===== src/rtl/boot_pkg.sv =====
// Shared types and constants for the boot-time ROM-to-RAM copy engine.
package boot_pkg;

   localparam int WAIT_W = 4;

   typedef enum logic [2:0] {
      ST_IDLE  = 3'd0,
      ST_ADDR  = 3'd1,
      ST_WAIT  = 3'd2,
      ST_LATCH = 3'd3,
      ST_WRITE = 3'd4,
      ST_NEXT  = 3'd5,
      ST_DONE  = 3'd6
   } state_t;

endpackage


===== src/rtl/boot_addr_counter.sv =====
// Copy address counter: clear, increment, and terminal-count flag at LOAD_LEN-1.
module boot_addr_counter
   import boot_pkg::*;
#(
   parameter int ADDR_W   = 12,
   parameter int LOAD_LEN = 4096
) (
   input  logic              clk,
   input  logic              rst,
   input  logic              i_clr,
   input  logic              i_inc,
   output logic [ADDR_W-1:0] o_count,
   output logic              o_last
);

   localparam logic [ADDR_W-1:0] LAST_ADDR = ADDR_W'(LOAD_LEN - 1);

   logic [ADDR_W-1:0] r_count;

   // Saturates at the last address so a full 2^ADDR_W copy never wraps.
   always_ff @(posedge clk or posedge rst) begin
      if (rst) begin
         r_count <= '0;
      end else if (i_clr) begin
         r_count <= '0;
      end else if (i_inc && !o_last) begin
         r_count <= r_count + 1'b1;
      end
   end

   assign o_count = r_count;
   assign o_last  = (r_count == LAST_ADDR);

endmodule


===== src/rtl/boot_loader.sv =====
// Boot sequencer: copies LOAD_LEN bytes EEPROM -> program RAM, sums them, then releases the core.
module boot_loader
   import boot_pkg::*;
#(
   parameter int ADDR_W      = 12,
   parameter int LOAD_LEN    = 4096,
   parameter int WAIT_CYCLES = 1
) (
   input  logic              clk,
   input  logic              rst,
   input  logic              reload,
   output logic [ADDR_W-1:0] rom_addr,
   output logic              rom_ce_bar,
   input  logic [7:0]        rom_data,
   output logic [ADDR_W-1:0] ram_addr,
   output logic [7:0]        ram_data,
   output logic              ram_ce_bar,
   output logic              ram_we_bar,
   output logic              cpu_rst_bar,
   output logic              busy,
   output logic              done,
   output logic [7:0]        checksum
);

   state_t              r_state;
   state_t              w_state_next;
   logic [WAIT_W-1:0]   r_wait;
   logic                w_clr;
   logic                w_inc;
   logic                w_capture;
   logic [ADDR_W-1:0]   w_count;
   logic                w_last;

   logic [ADDR_W-1:0]   r_ram_addr;
   logic [7:0]          r_ram_data;
   logic [7:0]          r_checksum;
   logic                r_rom_ce_bar;
   logic                r_ram_ce_bar;
   logic                r_ram_we_bar;
   logic                r_cpu_rst_bar;
   logic                r_busy;
   logic                r_done;

   boot_addr_counter #(
      .ADDR_W   (ADDR_W),
      .LOAD_LEN (LOAD_LEN)
   ) u_counter (
      .clk     (clk),
      .rst     (rst),
      .i_clr   (w_clr),
      .i_inc   (w_inc),
      .o_count (w_count),
      .o_last  (w_last)
   );

   always_ff @(posedge clk or posedge rst) begin
      if (rst) begin
         r_state <= ST_IDLE;
      end else begin
         r_state <= w_state_next;
      end
   end

   always_comb begin
      w_state_next = r_state;
      w_clr        = 1'b0;
      w_inc        = 1'b0;
      case (r_state)
         ST_IDLE: begin
            w_clr        = 1'b1;
            w_state_next = ST_ADDR;
         end
         ST_ADDR:  w_state_next = (WAIT_CYCLES == 0) ? ST_LATCH : ST_WAIT;
         ST_WAIT:  if (r_wait <= WAIT_W'(1)) w_state_next = ST_LATCH;
         ST_LATCH: w_state_next = ST_WRITE;
         ST_WRITE: w_state_next = ST_NEXT;
         ST_NEXT: begin
            if (w_last) begin
               w_state_next = ST_DONE;
            end else begin
               w_inc        = 1'b1;
               w_state_next = ST_ADDR;
            end
         end
         ST_DONE:  if (reload) w_state_next = ST_IDLE;
         default:  w_state_next = ST_IDLE;
      endcase
   end

   // ROM data is taken on the edge that enters LATCH, i.e. at the end of the last wait cycle.
   assign w_capture = (w_state_next == ST_LATCH);

   always_ff @(posedge clk or posedge rst) begin
      if (rst) begin
         r_wait <= '0;
      end else if (r_state == ST_ADDR) begin
         r_wait <= WAIT_W'(WAIT_CYCLES);
      end else if (r_state == ST_WAIT) begin
         r_wait <= r_wait - 1'b1;
      end
   end

   // Strobes and status are decoded from the next state so every output comes straight off a flop.
   always_ff @(posedge clk or posedge rst) begin
      if (rst) begin
         r_ram_addr    <= '0;
         r_ram_data    <= '0;
         r_checksum    <= '0;
         r_rom_ce_bar  <= 1'b1;
         r_ram_ce_bar  <= 1'b1;
         r_ram_we_bar  <= 1'b1;
         r_cpu_rst_bar <= 1'b0;
         r_busy        <= 1'b0;
         r_done        <= 1'b0;
      end else begin
         r_rom_ce_bar  <= !((w_state_next == ST_ADDR) || (w_state_next == ST_WAIT));
         r_ram_ce_bar  <= (w_state_next != ST_WRITE);
         r_ram_we_bar  <= (w_state_next != ST_WRITE);
         r_cpu_rst_bar <= (w_state_next == ST_DONE);
         r_done        <= (w_state_next == ST_DONE);
         r_busy        <= !((w_state_next == ST_IDLE) || (w_state_next == ST_DONE));
         if (r_state == ST_IDLE) begin
            r_checksum <= '0;
         end else if (w_capture) begin
            r_checksum <= r_checksum + rom_data;
         end
         if (w_capture) begin
            r_ram_data <= rom_data;
            r_ram_addr <= w_count;
         end
      end
   end

   assign rom_addr    = w_count;
   assign rom_ce_bar  = r_rom_ce_bar;
   assign ram_addr    = r_ram_addr;
   assign ram_data    = r_ram_data;
   assign ram_ce_bar  = r_ram_ce_bar;
   assign ram_we_bar  = r_ram_we_bar;
   assign cpu_rst_bar = r_cpu_rst_bar;
   assign busy        = r_busy;
   assign done        = r_done;
   assign checksum    = r_checksum;

endmodule


===== config.mk =====
export PLATFORM = asap7
export DESIGN_NAME = boot_loader
export DESIGN_NICKNAME = d
export VERILOG_FILES = /design/src/rtl/boot_pkg.sv /design/src/rtl/boot_addr_counter.sv /design/src/rtl/boot_loader.sv
export SDC_FILE = /design/constraint.sdc
export NUM_CORES = 1
export LEC_CHECK = 0
export BUFFER_PORTS_ARGS = -buffer_cell BUFx4_ASAP7_75t_R
export CAP_MARGIN = 20
export CORE_AREA = 1 1 10 10.2
export CORNER = BC
export CTS_CLUSTER_DIAMETER = 25
export CTS_CLUSTER_SIZE = 28
export DETAILED_ROUTE_END_ITERATION = 8
export DIE_AREA = 0 0 11 11.2
export PLACE_DENSITY_LB_ADDON = 0.08
export REMOVE_ABC_BUFFERS = 1
export SYNTH_ARGS = -nofsm -noshare
export SYNTH_HDL_FRONTEND = slang
export SYNTH_SLANG_ARGS = --single-unit
export TNS_END_PERCENT = 50

===== constraint.sdc =====
# times in ps, capacitances in fF
create_clock -name clk -period 245 [get_ports clk]
set_clock_uncertainty 15 [all_clocks]
set_input_delay 36.75 -clock clk [delete_from_list [all_inputs] [get_ports clk]]
set_output_delay 36.75 -clock clk [all_outputs]
set_load 0.5 [all_outputs]

==> impl_metrics.csv, run 1 <==
group,metric,value,unit
setup_path,critPathKind,"reg2reg",
clock_tree,cts-htree-levels,2,
setup_path,worstPathRequired,259,ps
pwr,p_total,0.00163,W
placed_design,gp_congestion,0.533,
routing,num_vias,2707,
pwr,p_leak,28.2,nW
outcome,violations,"setup timing",
routing,wl_per_cell,1.51,um
routing,drc,0,
sta,fin_ws,-31.1,ps
clock_tree,clk_path_buf_depth,2,
clock_tree,clock_sinks,51,
yosys,synth_simple_gate_area_share,18.0,%
final_layout,fillerInstances,451,
outcome,status,"finished with violations",
final_layout,drive_gt1_share,38.5,%
grt,grt_usage,7.42,%
yosys,syn_avg_cell_area,0.142,um2
setup_path,slowest_delay,54,ps
final_layout,syn_to_final_growth,30.4,%
final_layout,diodes,0,
routing,drtIter0Drc,58,
clock_tree,tritoncts,"done",
setup_path,arrival,290,ps
clock_tree,cts_resized,0,
setup_path,crit_path_end_kind,"flip-flop",
placed_design,io_buffers,56,
sta,fmax,3.62,GHz
clock_tree,clk_latency,42,ps
grt,grt_start_max_net_pins,52,
pwr,cellPowerDensity,31700,nW/um2
sta,maxSlewHeadroom,74.9,%
final_layout,layout_common_cells,"BUFx4, INVx1, DFFASRHQNx1, TIEHIx1, OA21x2",
clock_tree,postCtsSetupBuffers,0,
yosys,synth_comb_area_leader,"simple AND/OR/NAND/NOR gates",
sta,hold_viol,0,
sta,drv_slew,0,
yosys,synth_compound_area_share,15.4,%
die,die_h,11.2,um
placed_design,dpl_cell_area,50.1,um2
sta,setup_violations,1,
job,maxCapViolCount,0,
yosys,yosys_warnings,1,
yosys,synthCells,277,
setup_path,worstSetupStartpointType,"flip-flop",
die,rows,33,
min_path,hold_path_class,"in2async",
routing,routed_wl,710,um
sta,holdWs,2.66,ps
sta,rsz0062_at_grt,"yes",
routing,vias_per_cell,5.75,
yosys,synth-seq-cells,51,
yosys,yosysSeqAreaShare,49.1,%
pwr,worst_ir_drop_vdd,7160,uV
die,ios,57,
setup_path,cpMostUsedCell,"MAJx2",
die,core_area,79.9,um2
clock_tree,root_buffer,"BUFx2",
final_layout,fin_util,64.3,%
placed_design,dp_hpwl,520,um
yosys,synth.cell_area,39.4,um2
clock_tree,clk_pin_slew,32,ps
setup_path,ff2ff_path_depth,10,
final_layout,design_area,51.4,um2
clock_tree,cts_made_buffers,5,
die,start_util,49.3,%
yosys,synthAdderAreaFrac,2.37,%
final_layout,mostFrequentLayoutCell,"BUFx4",
final_layout,fin_nets,418,
routing,firstDrtPassIters,3,
die,dieArea,123,um2
sta,finalCriticalPeriod,276,ps
sta,tightest_slew,80.3,ps
yosys,yosysUniqueCellTypes,30,
grt,grt-ovfl-total,0,
yosys,synth.area.top_cells,"DFFASRHQNx1, INVx1, OA21x2",
sta,fin_setup_tns,-31.1,ps
grt,grt_pass1_wl,1.21,mm
setup_path,crit_chain,"INVx4, AO222x2, OA211x2, FAx1, INVx1, MAJx2, MAJx2, XOR2x2, AND3x1, AO21x1",
yosys,synth_xor_area_share,6.11,%
yosys,synth_top_area_share,49.1,%
grt,grt_pass1_vias,2639,
sta,period_share,113,%
routing,ant_nets,0,
die,die_width,11,um
setup_path,crit_slowest_cell,"DFFASRHQNx1",
setup_path,path_max_fanout,5,
yosys,synth_top_area_cell,"DFFASRHQNx1",
==> cells by family after synthesis <==
family,after synthesis
other cells,1
fa+ha+maj,6
buf+inv,68
simple gates,78
compound gates,58
xor+xnor,15
flops,51
==> where the power goes <==
group | switching, W | internal [W]
clock | 0.0000964 | 0.0000741
sequential | 0.0000716 | 0.000452
combinational | 0.000397 | 0.000537
==> worst max-delay path, delay by kind of cell, from the launching register on <==
family,cells,cell delay (ps)
flops,1,54
buf+inv,2,20
simple gates,1,18
compound gates,3,70
fa+ha+maj,3,61
xor+xnor,1,25
==> registers in the layout, indices dropped and copies added (netlist names), 3 cells and up <==
signal,cells
checksum,8
r_state,3
r_wait,4
ram_addr,12
ram_data,8
u_counter.o_count,12
==> through the flow <==
| step | setup slack (ps) | instances |
|---|---|---|
| floorplan | -29.6 | 315 |
| global placement | -23.8 | 458 |
| detailed placement | -26.1 | 458 |
| CTS | -31.4 | 468 |
| global route | -39.9 | 471 |
| finish | -31.1 | 471 |
==> repair_timing <==
| action | CTS | global route |
|---|---|---|
| pin swaps | 0 | 2 |
| hold buffers | 3 | 3 |
| hold endpoints to repair | 3 | 3 |
| setup endpoints to repair | 1 | 2 |
==> synth_stat cells (all sizes together) <==
library cell,n
INV,56
DFFASRHQN,51
OA21,22
AO21,21
AND3,20
NAND2,18
OR3,14
AND2,13
BUF,12
XNOR2,11
OAI21,10
OR2,5
MAJ,4
OR4,4
XOR2,4
FA,2
NOR2,2
AO211,1
AO221,1
AO222,1
AOI21,1
NAND3,1
NOR3,1
OA211,1
TIEHI,1
==> path summary, 6_finish.rpt <==
kind                              from  slack [ps]     endpoint
setup / recovery           checksum[2]         -31  checksum[6]
hold / removal                     rst           3  ram_data[7]
setup reg to reg           checksum[2]         -31  checksum[6]
hold reg to reg            ram_addr[0]          35  ram_addr[0]
max in group asynchronous          rst         169   ram_we_bar
min in group clk                reload           3         done
==> per-layer routing <==
layer | up-vias | wire, um | track usage [%]
M7 | - | 0 | 0
M6 | 0 | 0 | 0
M5 | 0 | 32 | 2.30
M4 | 35 | 41 | 1.95
M3 | 127 | 343 | 14.8
M2 | 1471 | 292 | 17.3
M1 | 1074 | - | -
==> cell type report <==
class                      instances  area (um2)  share of cell area, %
multi-input combinational        157        16.5                   32.1
tap                               66        1.92                   3.75
timing repair buffer              83        8.05                   15.7
clock buffer                       7       0.773                   1.50
sequential                        51        19.3                   37.6
inverter                          56        2.57                   5.00
tie                               51        2.23                   4.34
(Power assumes the default switching activity.)
==> run 2, diff against run 1 <==
- CORE_AREA: 1 1 10 10.2 -> 1 1 10.3 10.5
- DIE_AREA: 0 0 11 11.2 -> 0 0 11.3 11.5
- SYNTH_HIERARCHICAL: default -> 1
- SYNTH_MINIMUM_KEEP_SIZE: default -> 0
==> run 2 against run 1 <==
Effect of this change: the flow now finishes without violations; die area rose by 5.5%; count of clock-buffer cells in the layout is the same; flip-flop and latch count unchanged; clock power grew 5%; synthesized area up 6.7%; register-to-register slack improved by 33 ps; critical path type unchanged; critical endpoint is now u_counter/o_count[1]; largest cell class unchanged; highest routed layer unchanged.
==> impl_metrics.csv, run 2 <==
group,metric,value,unit
outcome,status,"finished, final reports clean",
setup_path,worstSetupStartpointType,"flip-flop",
routing,ant_nets,0,
die,die_width,11.3,um
placed_design,gp_congestion,0.526,
setup_path,regToRegEndpoint,"u_counter/o_count[1]",
setup_path,reg2reg_from,"u_counter/o_count[4]",
clock_tree,clk_path_buf_depth,2,
yosys,synth_flop_cell,"DFFASRHQNx1",
yosys,synth.area.top_cells,"DFFASRHQNx1, INVx1, OA21x2",
sta,setup_violations,0,
setup_path,arrival,259,ps
final_layout,syn_to_final_growth,29.9,%
pwr,p_leak,30.7,nW
final_layout,layout_common_cells,"INVx1, BUFx4, DFFASRHQNx1, TIEHIx1, BUFx3",
clock_tree,clk_latency,43,ps
grt,grt_usage,8.22,%
yosys,ys_async_sr_fraction,100,%
setup_path,crit_slowest_cell,"DFFASRHQNx1",
final_layout,final_cells,507,
clock_tree,cts_made_buffers,5,
routing,drtIter0Drc,44,
grt,grt_start_max_net_pins,33,
routing,num_vias,3180,
yosys,yosys_warnings,33,
grt,grt_pass1_wl,1.40,mm
setup_path,r2r_slack,2,ps
clock_tree,clk_pin_slew,35,ps
sta,maxSlewHeadroom,76.0,%
yosys,syn_avg_cell_area,0.138,um2
routing,routed_wl,855,um
routing,vias_per_cell,6.27,
placed_design,dp_hpwl,638,um
yosys,synth_top_area_share,46.0,%
placed_design,pre_cts_slack,3.61,ps
sta,finalCriticalPeriod,243,ps
setup_path,crit_path_end_kind,"flip-flop",
sta,rsz0062_at_grt,"yes",
job,maxCapViolCount,0,
grt,grt_pass1_vias,3023,
setup_path,worstPathRequired,260,ps
die,core_area,84.8,um2
setup_path,ff2ff_path_depth,9,
sta,drv_slew,0,
routing,firstDrtPassIters,2,
clock_tree,clock_sinks,51,
clock_tree,root_buffer,"BUFx2",
routing,wl_per_cell,1.69,um
setup_path,worst-path-stages,9,
die,rows,34,
yosys,synthCells,305,
setup_path,path_max_fanout,5,
setup_path,critPathKind,"reg2reg",
final_layout,fin_nets,450,
die,die_h,11.5,um
setup_path,path_buf_inv,3,
clock_tree,tritoncts,"done",
sta,hold_viol,0,
routing,drc,0,
final_layout,drive_gt1_share,43.3,%
placed_design,io_buffers,56,
yosys,synth-seq-cells,51,
sta,period_share,99.3,%
final_layout,mostFrequentLayoutCell,"INVx1",
yosys,yosysUniqueCellTypes,41,
pwr,worst_ir_drop_vdd,7590,uV
yosys,synthTopCellsByCount,"INVx1, DFFASRHQNx1, OA21x2, OR2x2, AND3x1",
die,ios,57,
sta,tightest_slew,76.9,ps
setup_path,slowest_delay,49,ps
setup_path,crit_chain,"OR5x1, OR3x2, INVx5, INVx2, AND3x1, BUFx3, OA31x2, AOI21x1, OA21x2",
sta,fin_ws,1.73,ps
grt,grt-ovfl-total,0,
clock_tree,cts-htree-levels,2,
sta,holdWs,2.08,ps
yosys,yosysSeqAreaShare,46.0,%
die,dieArea,130,um2
min_path,hold_path_class,"in2async",
pwr,cellPowerDensity,30100,nW/um2
placed_design,post-place-cells,489,
yosys,yosysMostFrequentCell,"INVx1",
sta,fmax,4.11,GHz
final_layout,diodes,0,
die,start_util,49.6,%
setup_path,cp_top_family,"simple AND/OR/NAND/NOR gates",
setup_path,startpoint,"u_counter/o_count[4]",
yosys,synth.cell_area,42.0,um2
setup_path,endpoint,"u_counter/o_count[1]",
yosys,synth_top_area_cell,"DFFASRHQNx1",
run 2: changes by cell type in the layout (fill, tap and decap cells not counted), sizes merged, moves of 3 or more:
cell and change:
NAND2 -10, INV +8, NOR2 +5, OR2 +18, BUF +9, XOR2 -3, AOI21 +5, AND3 -3
AND2 -4, OA21 +3, AO21 -6
run 2: worst min-delay path by stage:
| stage | startpoint | end | slack, ps |
|---|---|---|---|
| after global routing | rom_data[3] | ram_data[3] | 0.7 |
| after CTS | rom_data[3] | ram_data[3] | 2 |
| final | rst | r_state[1] | 2 |
| after floorplan | r_wait[3] | r_wait[3] | 22 |
| after global placement | r_wait[3] | r_wait[3] | 24 |
| after detailed placement | r_wait[3] | r_wait[3] | 25 |
run 2: per-stage QoR:
| step | util, % | TNS, ps | total power (W) | area, um2 |
|---|---|---|---|---|
| floorplan | - | -160 | 0.00117 | 43.0 |
| global placement | 62.5 | 0 | 0.00146 | 53.0 |
| detailed placement | 62.5 | 0 | 0.00147 | 53.0 |
| CTS | 64.3 | 0 | 0.00165 | 54.5 |
| global route | 64.4 | -18.9 | 0.00170 | 54.6 |
| finish | 64.4 | 0 | 0.00164 | 54.6 |
run 2: logic make-up after synthesis:
| group | after synthesis | share of synthesized area, % |
|---|---|---|
| flip-flops | 51 | 46.0 |
| buffers and inverters | 78 | 9.58 |
| XOR/XNOR | 11 | 4.27 |
| other | 2 | 0.208 |
| AND/OR/NAND/NOR | 88 | 19.1 |
| AO/OA/AOI/OAI | 69 | 18.8 |
| adder cells (fa/ha/maj) | 6 | 2.05 |
run 2: final cells by class:
class | count | area [um2]
fillers | 494 | 30.2
inverters | 63 | 2.87
tie cells | 51 | 2.23
clock buffers | 7 | 0.773
clock inverters | 1 | 0.0729
repair buffers | 92 | 8.73
multi-input cells | 174 | 18.6
flip-flops and latches | 51 | 19.3
well taps | 68 | 1.98
run 2: what timing repair did:
action | CTS | global route
pin swaps | 1 | 4
endpoints found under the setup margin | 1 | 4
gates resized for setup | 1 | 1
hold buffers | 9 | 0
setup buffers | 0 | 1
hold endpoints to repair | 27 | 0
run 2: worst reg2reg max path, delay by kind of cell (launching register included):
family / cells / stage delay [ps]
AND/OR/NAND/NOR: 3 / 84
flip-flops: 1 / 49
AO/OA/AOI/OAI: 3 / 54
buffers and inverters: 3 / 30
run 2: layer usage:
metal	up-vias	track usage, %	wire (um)
M1	1193	-	-
M2	1776	18.5	320
M3	174	17.2	436
M4	37	2.21	68
M5	0	2.22	29
M6	0	0	0
M7	-	0	0
run 2: power breakdown:
part	leakage [nW]	switching [W]	internal, W
Combinational	24.4	0.000408	0.000554
Sequential	5.70	0.0000623	0.000437
Clock	0.647	0.000102	0.0000767
==> run 3, diff against run 2 <==
- BUFFER_PORTS_ARGS: -buffer_cell BUFx4_ASAP7_75t_R -> -buffer_cell BUFx2_ASAP7_75t_R
==> run 3 against run 2 <==
Effect of this change: critical path type unchanged; final cell count grew 0.59%; largest power group unchanged; global-route usage shrank 0.28 points; critical endpoint is now u_counter/o_count[0]; count of clock-buffer cells in the layout grew 1; fmax grew 0.52%.
==> impl_metrics.csv, run 3 (same netlist as run 2, synthesis figures left out) <==
group,metric,value,unit
outcome,status,"finished, final reports clean",
routing,wl_per_cell,1.61,um
job,maxCapViolCount,0,
setup_path,regToRegEndpoint,"u_counter/o_count[0]",
pwr,worst_ir_drop_vdd,9390,uV
routing,num_vias,3142,
placed_design,dp_hpwl,632,um
setup_path,r2r_slack,3,ps
setup_path,crit_path_end_kind,"flip-flop",
routing,wl_m2,312,um
grt,grt_usage,7.94,%
sta,tightest_slew,85.1,ps
setup_path,worstPathRequired,259,ps
setup_path,startpoint,"u_counter/o_count[8]",
final_layout,diodes,0,
clock_tree,clk_latency,42,ps
sta,maxSlewHeadroom,73.4,%
final_layout,fin_nets,453,
setup_path,endpoint,"u_counter/o_count[0]",
routing,dr_wl_m4,73,um
routing,vias_per_cell,6.16,
min_path,hold_path_class,"in2async",
setup_path,crit_slowest_cell,"DFFASRHQNx1",
sta,hold_viol,0,
die,start_util,49.6,%
placed_design,gp_congestion,0.533,
sta,rsz0062_at_grt,"yes",
sta,period_share,98.8,%
clock_tree,tritoncts,"done",
sta,finalCriticalPeriod,242,ps
routing,drtIter0Drc,73,
setup_path,path_max_fanout,5,
routing,drc,0,
die,dieArea,130,um2
setup_path,ff2ff_path_depth,9,
die,ios,57,
setup_path,crit_chain,"OR5x1, OR3x2, INVx5, INVx3, AND3x4, BUFx6f, OA31x2, AOI21x1, OA21x2",
setup_path,reg2reg_from,"u_counter/o_count[8]",
routing,ant_nets,0,
die,die_h,11.5,um
clock_tree,root_buffer,"BUFx2",
routing,m3_length,406,um
sta,holdWs,4.16,ps
setup_path,arrival,256,ps
routing,firstDrtPassIters,4,
setup_path,slowest_delay,47,ps
sta,fmax,4.13,GHz
pwr,p_leak,29.2,nW
grt,grt_start_max_net_pins,21,
placed_design,pre_cts_slack,2.78,ps
setup_path,critPathKind,"reg2reg",
grt,grt_pass1_wl,1.36,mm
placed_design,post-place-cells,490,
sta,drv_slew,0,
grt,grt-ovfl-total,0,
clock_tree,cts-htree-levels,2,
final_layout,final_cells,510,
clock_tree,cts_made_buffers,5,
clock_tree,clk_pin_slew,32,ps
die,core_area,84.8,um2
final_layout,syn_to_final_growth,27.0,%
sta,setup_violations,0,
final_layout,drive_gt1_share,43.9,%
pwr,cellPowerDensity,29300,nW/um2
placed_design,io_buffers,56,
clock_tree,clk_path_buf_depth,2,
final_layout,layout_common_cells,"BUFx2, INVx1, DFFASRHQNx1, TIEHIx1, BUFx3",
routing,routed_wl,821,um
grt,grt_pass1_vias,2976,
die,die_width,11.3,um
setup_path,worstSetupStartpointType,"flip-flop",
final_layout,mostFrequentLayoutCell,"BUFx2",
pwr,p_total,0.00156,W
clock_tree,clock_sinks,51,
die,rows,34,
sta,fin_ws,2.97,ps
==> run 3: where the power goes <==
part           leakage (nW)  total, W  switching (W)  internal [W]
Clock                 0.533  0.000163      0.0000966     0.0000660
Sequential             5.70  0.000492      0.0000552      0.000437
Combinational          23.0  0.000909       0.000414      0.000495
Total                  29.2   0.00156       0.000565      0.000998
==> run 3: worst min-delay path by stage <==
stage	cells after the start	from	endpoint
finish	3	rst	u_counter/o_count[10]
global route	3	rst	u_counter/o_count[10]
CTS	2	rom_data[3]	ram_data[3]
detailed placement	1	r_wait[3]	r_wait[3]
global placement	1	r_wait[3]	r_wait[3]
floorplan	1	r_wait[3]	r_wait[3]
==> run 3: through the flow <==
step           util (%)  setup TNS, ps  area (um2)
2_1_floorplan         -           -160        43.0
3_3_place_gp       60.7              0        51.5
3_5_place_dp       60.7              0        51.5
4_1_cts            62.5              0        53.0
5_1_grt            62.9          -6.25        53.3
6_report           62.9              0        53.3
==> run 3: critical path, delay by kind of cell, from the launching register on <==
family / cells / cell delay, ps
flops: 1 / 47
buf+inv: 3 / 27
compound gates: 3 / 52
simple gates: 3 / 87
==> run 3: layer usage <==
| metal | track usage, % | vias to the layer above | part of all wire [%] |
|---|---|---|---|
| M7 | 0 | - | 0 |
| M6 | 0 | 0 | 0 |
| M5 | 2.22 | 0 | 3.4 |
| M4 | 2.37 | 36 | 8.9 |
| M3 | 16.1 | 188 | 49 |
| M2 | 18.3 | 1721 | 38 |
| M1 | - | 1197 | - |
==> run 3: area by class of cell <==
class | count | area [um2]
Clock buffer | 8 | 0.744
Fill cell | 473 | 31.4
Inverter | 63 | 2.90
Multi-Input combinational cell | 174 | 18.7
Sequential cell | 51 | 19.3
Tap cell | 68 | 1.98
Tie cell | 51 | 2.23
Timing Repair Buffer | 95 | 7.46
==> run 3: what timing repair did <==
action / in CTS / in global routing
setup buffers: 1 / 1
hold endpoints to repair: 30 / 1
hold buffers: 9 / 1
pin swaps: 1 / 4
endpoints found under the setup margin: 1 / 5
resized for setup: 1 / 6
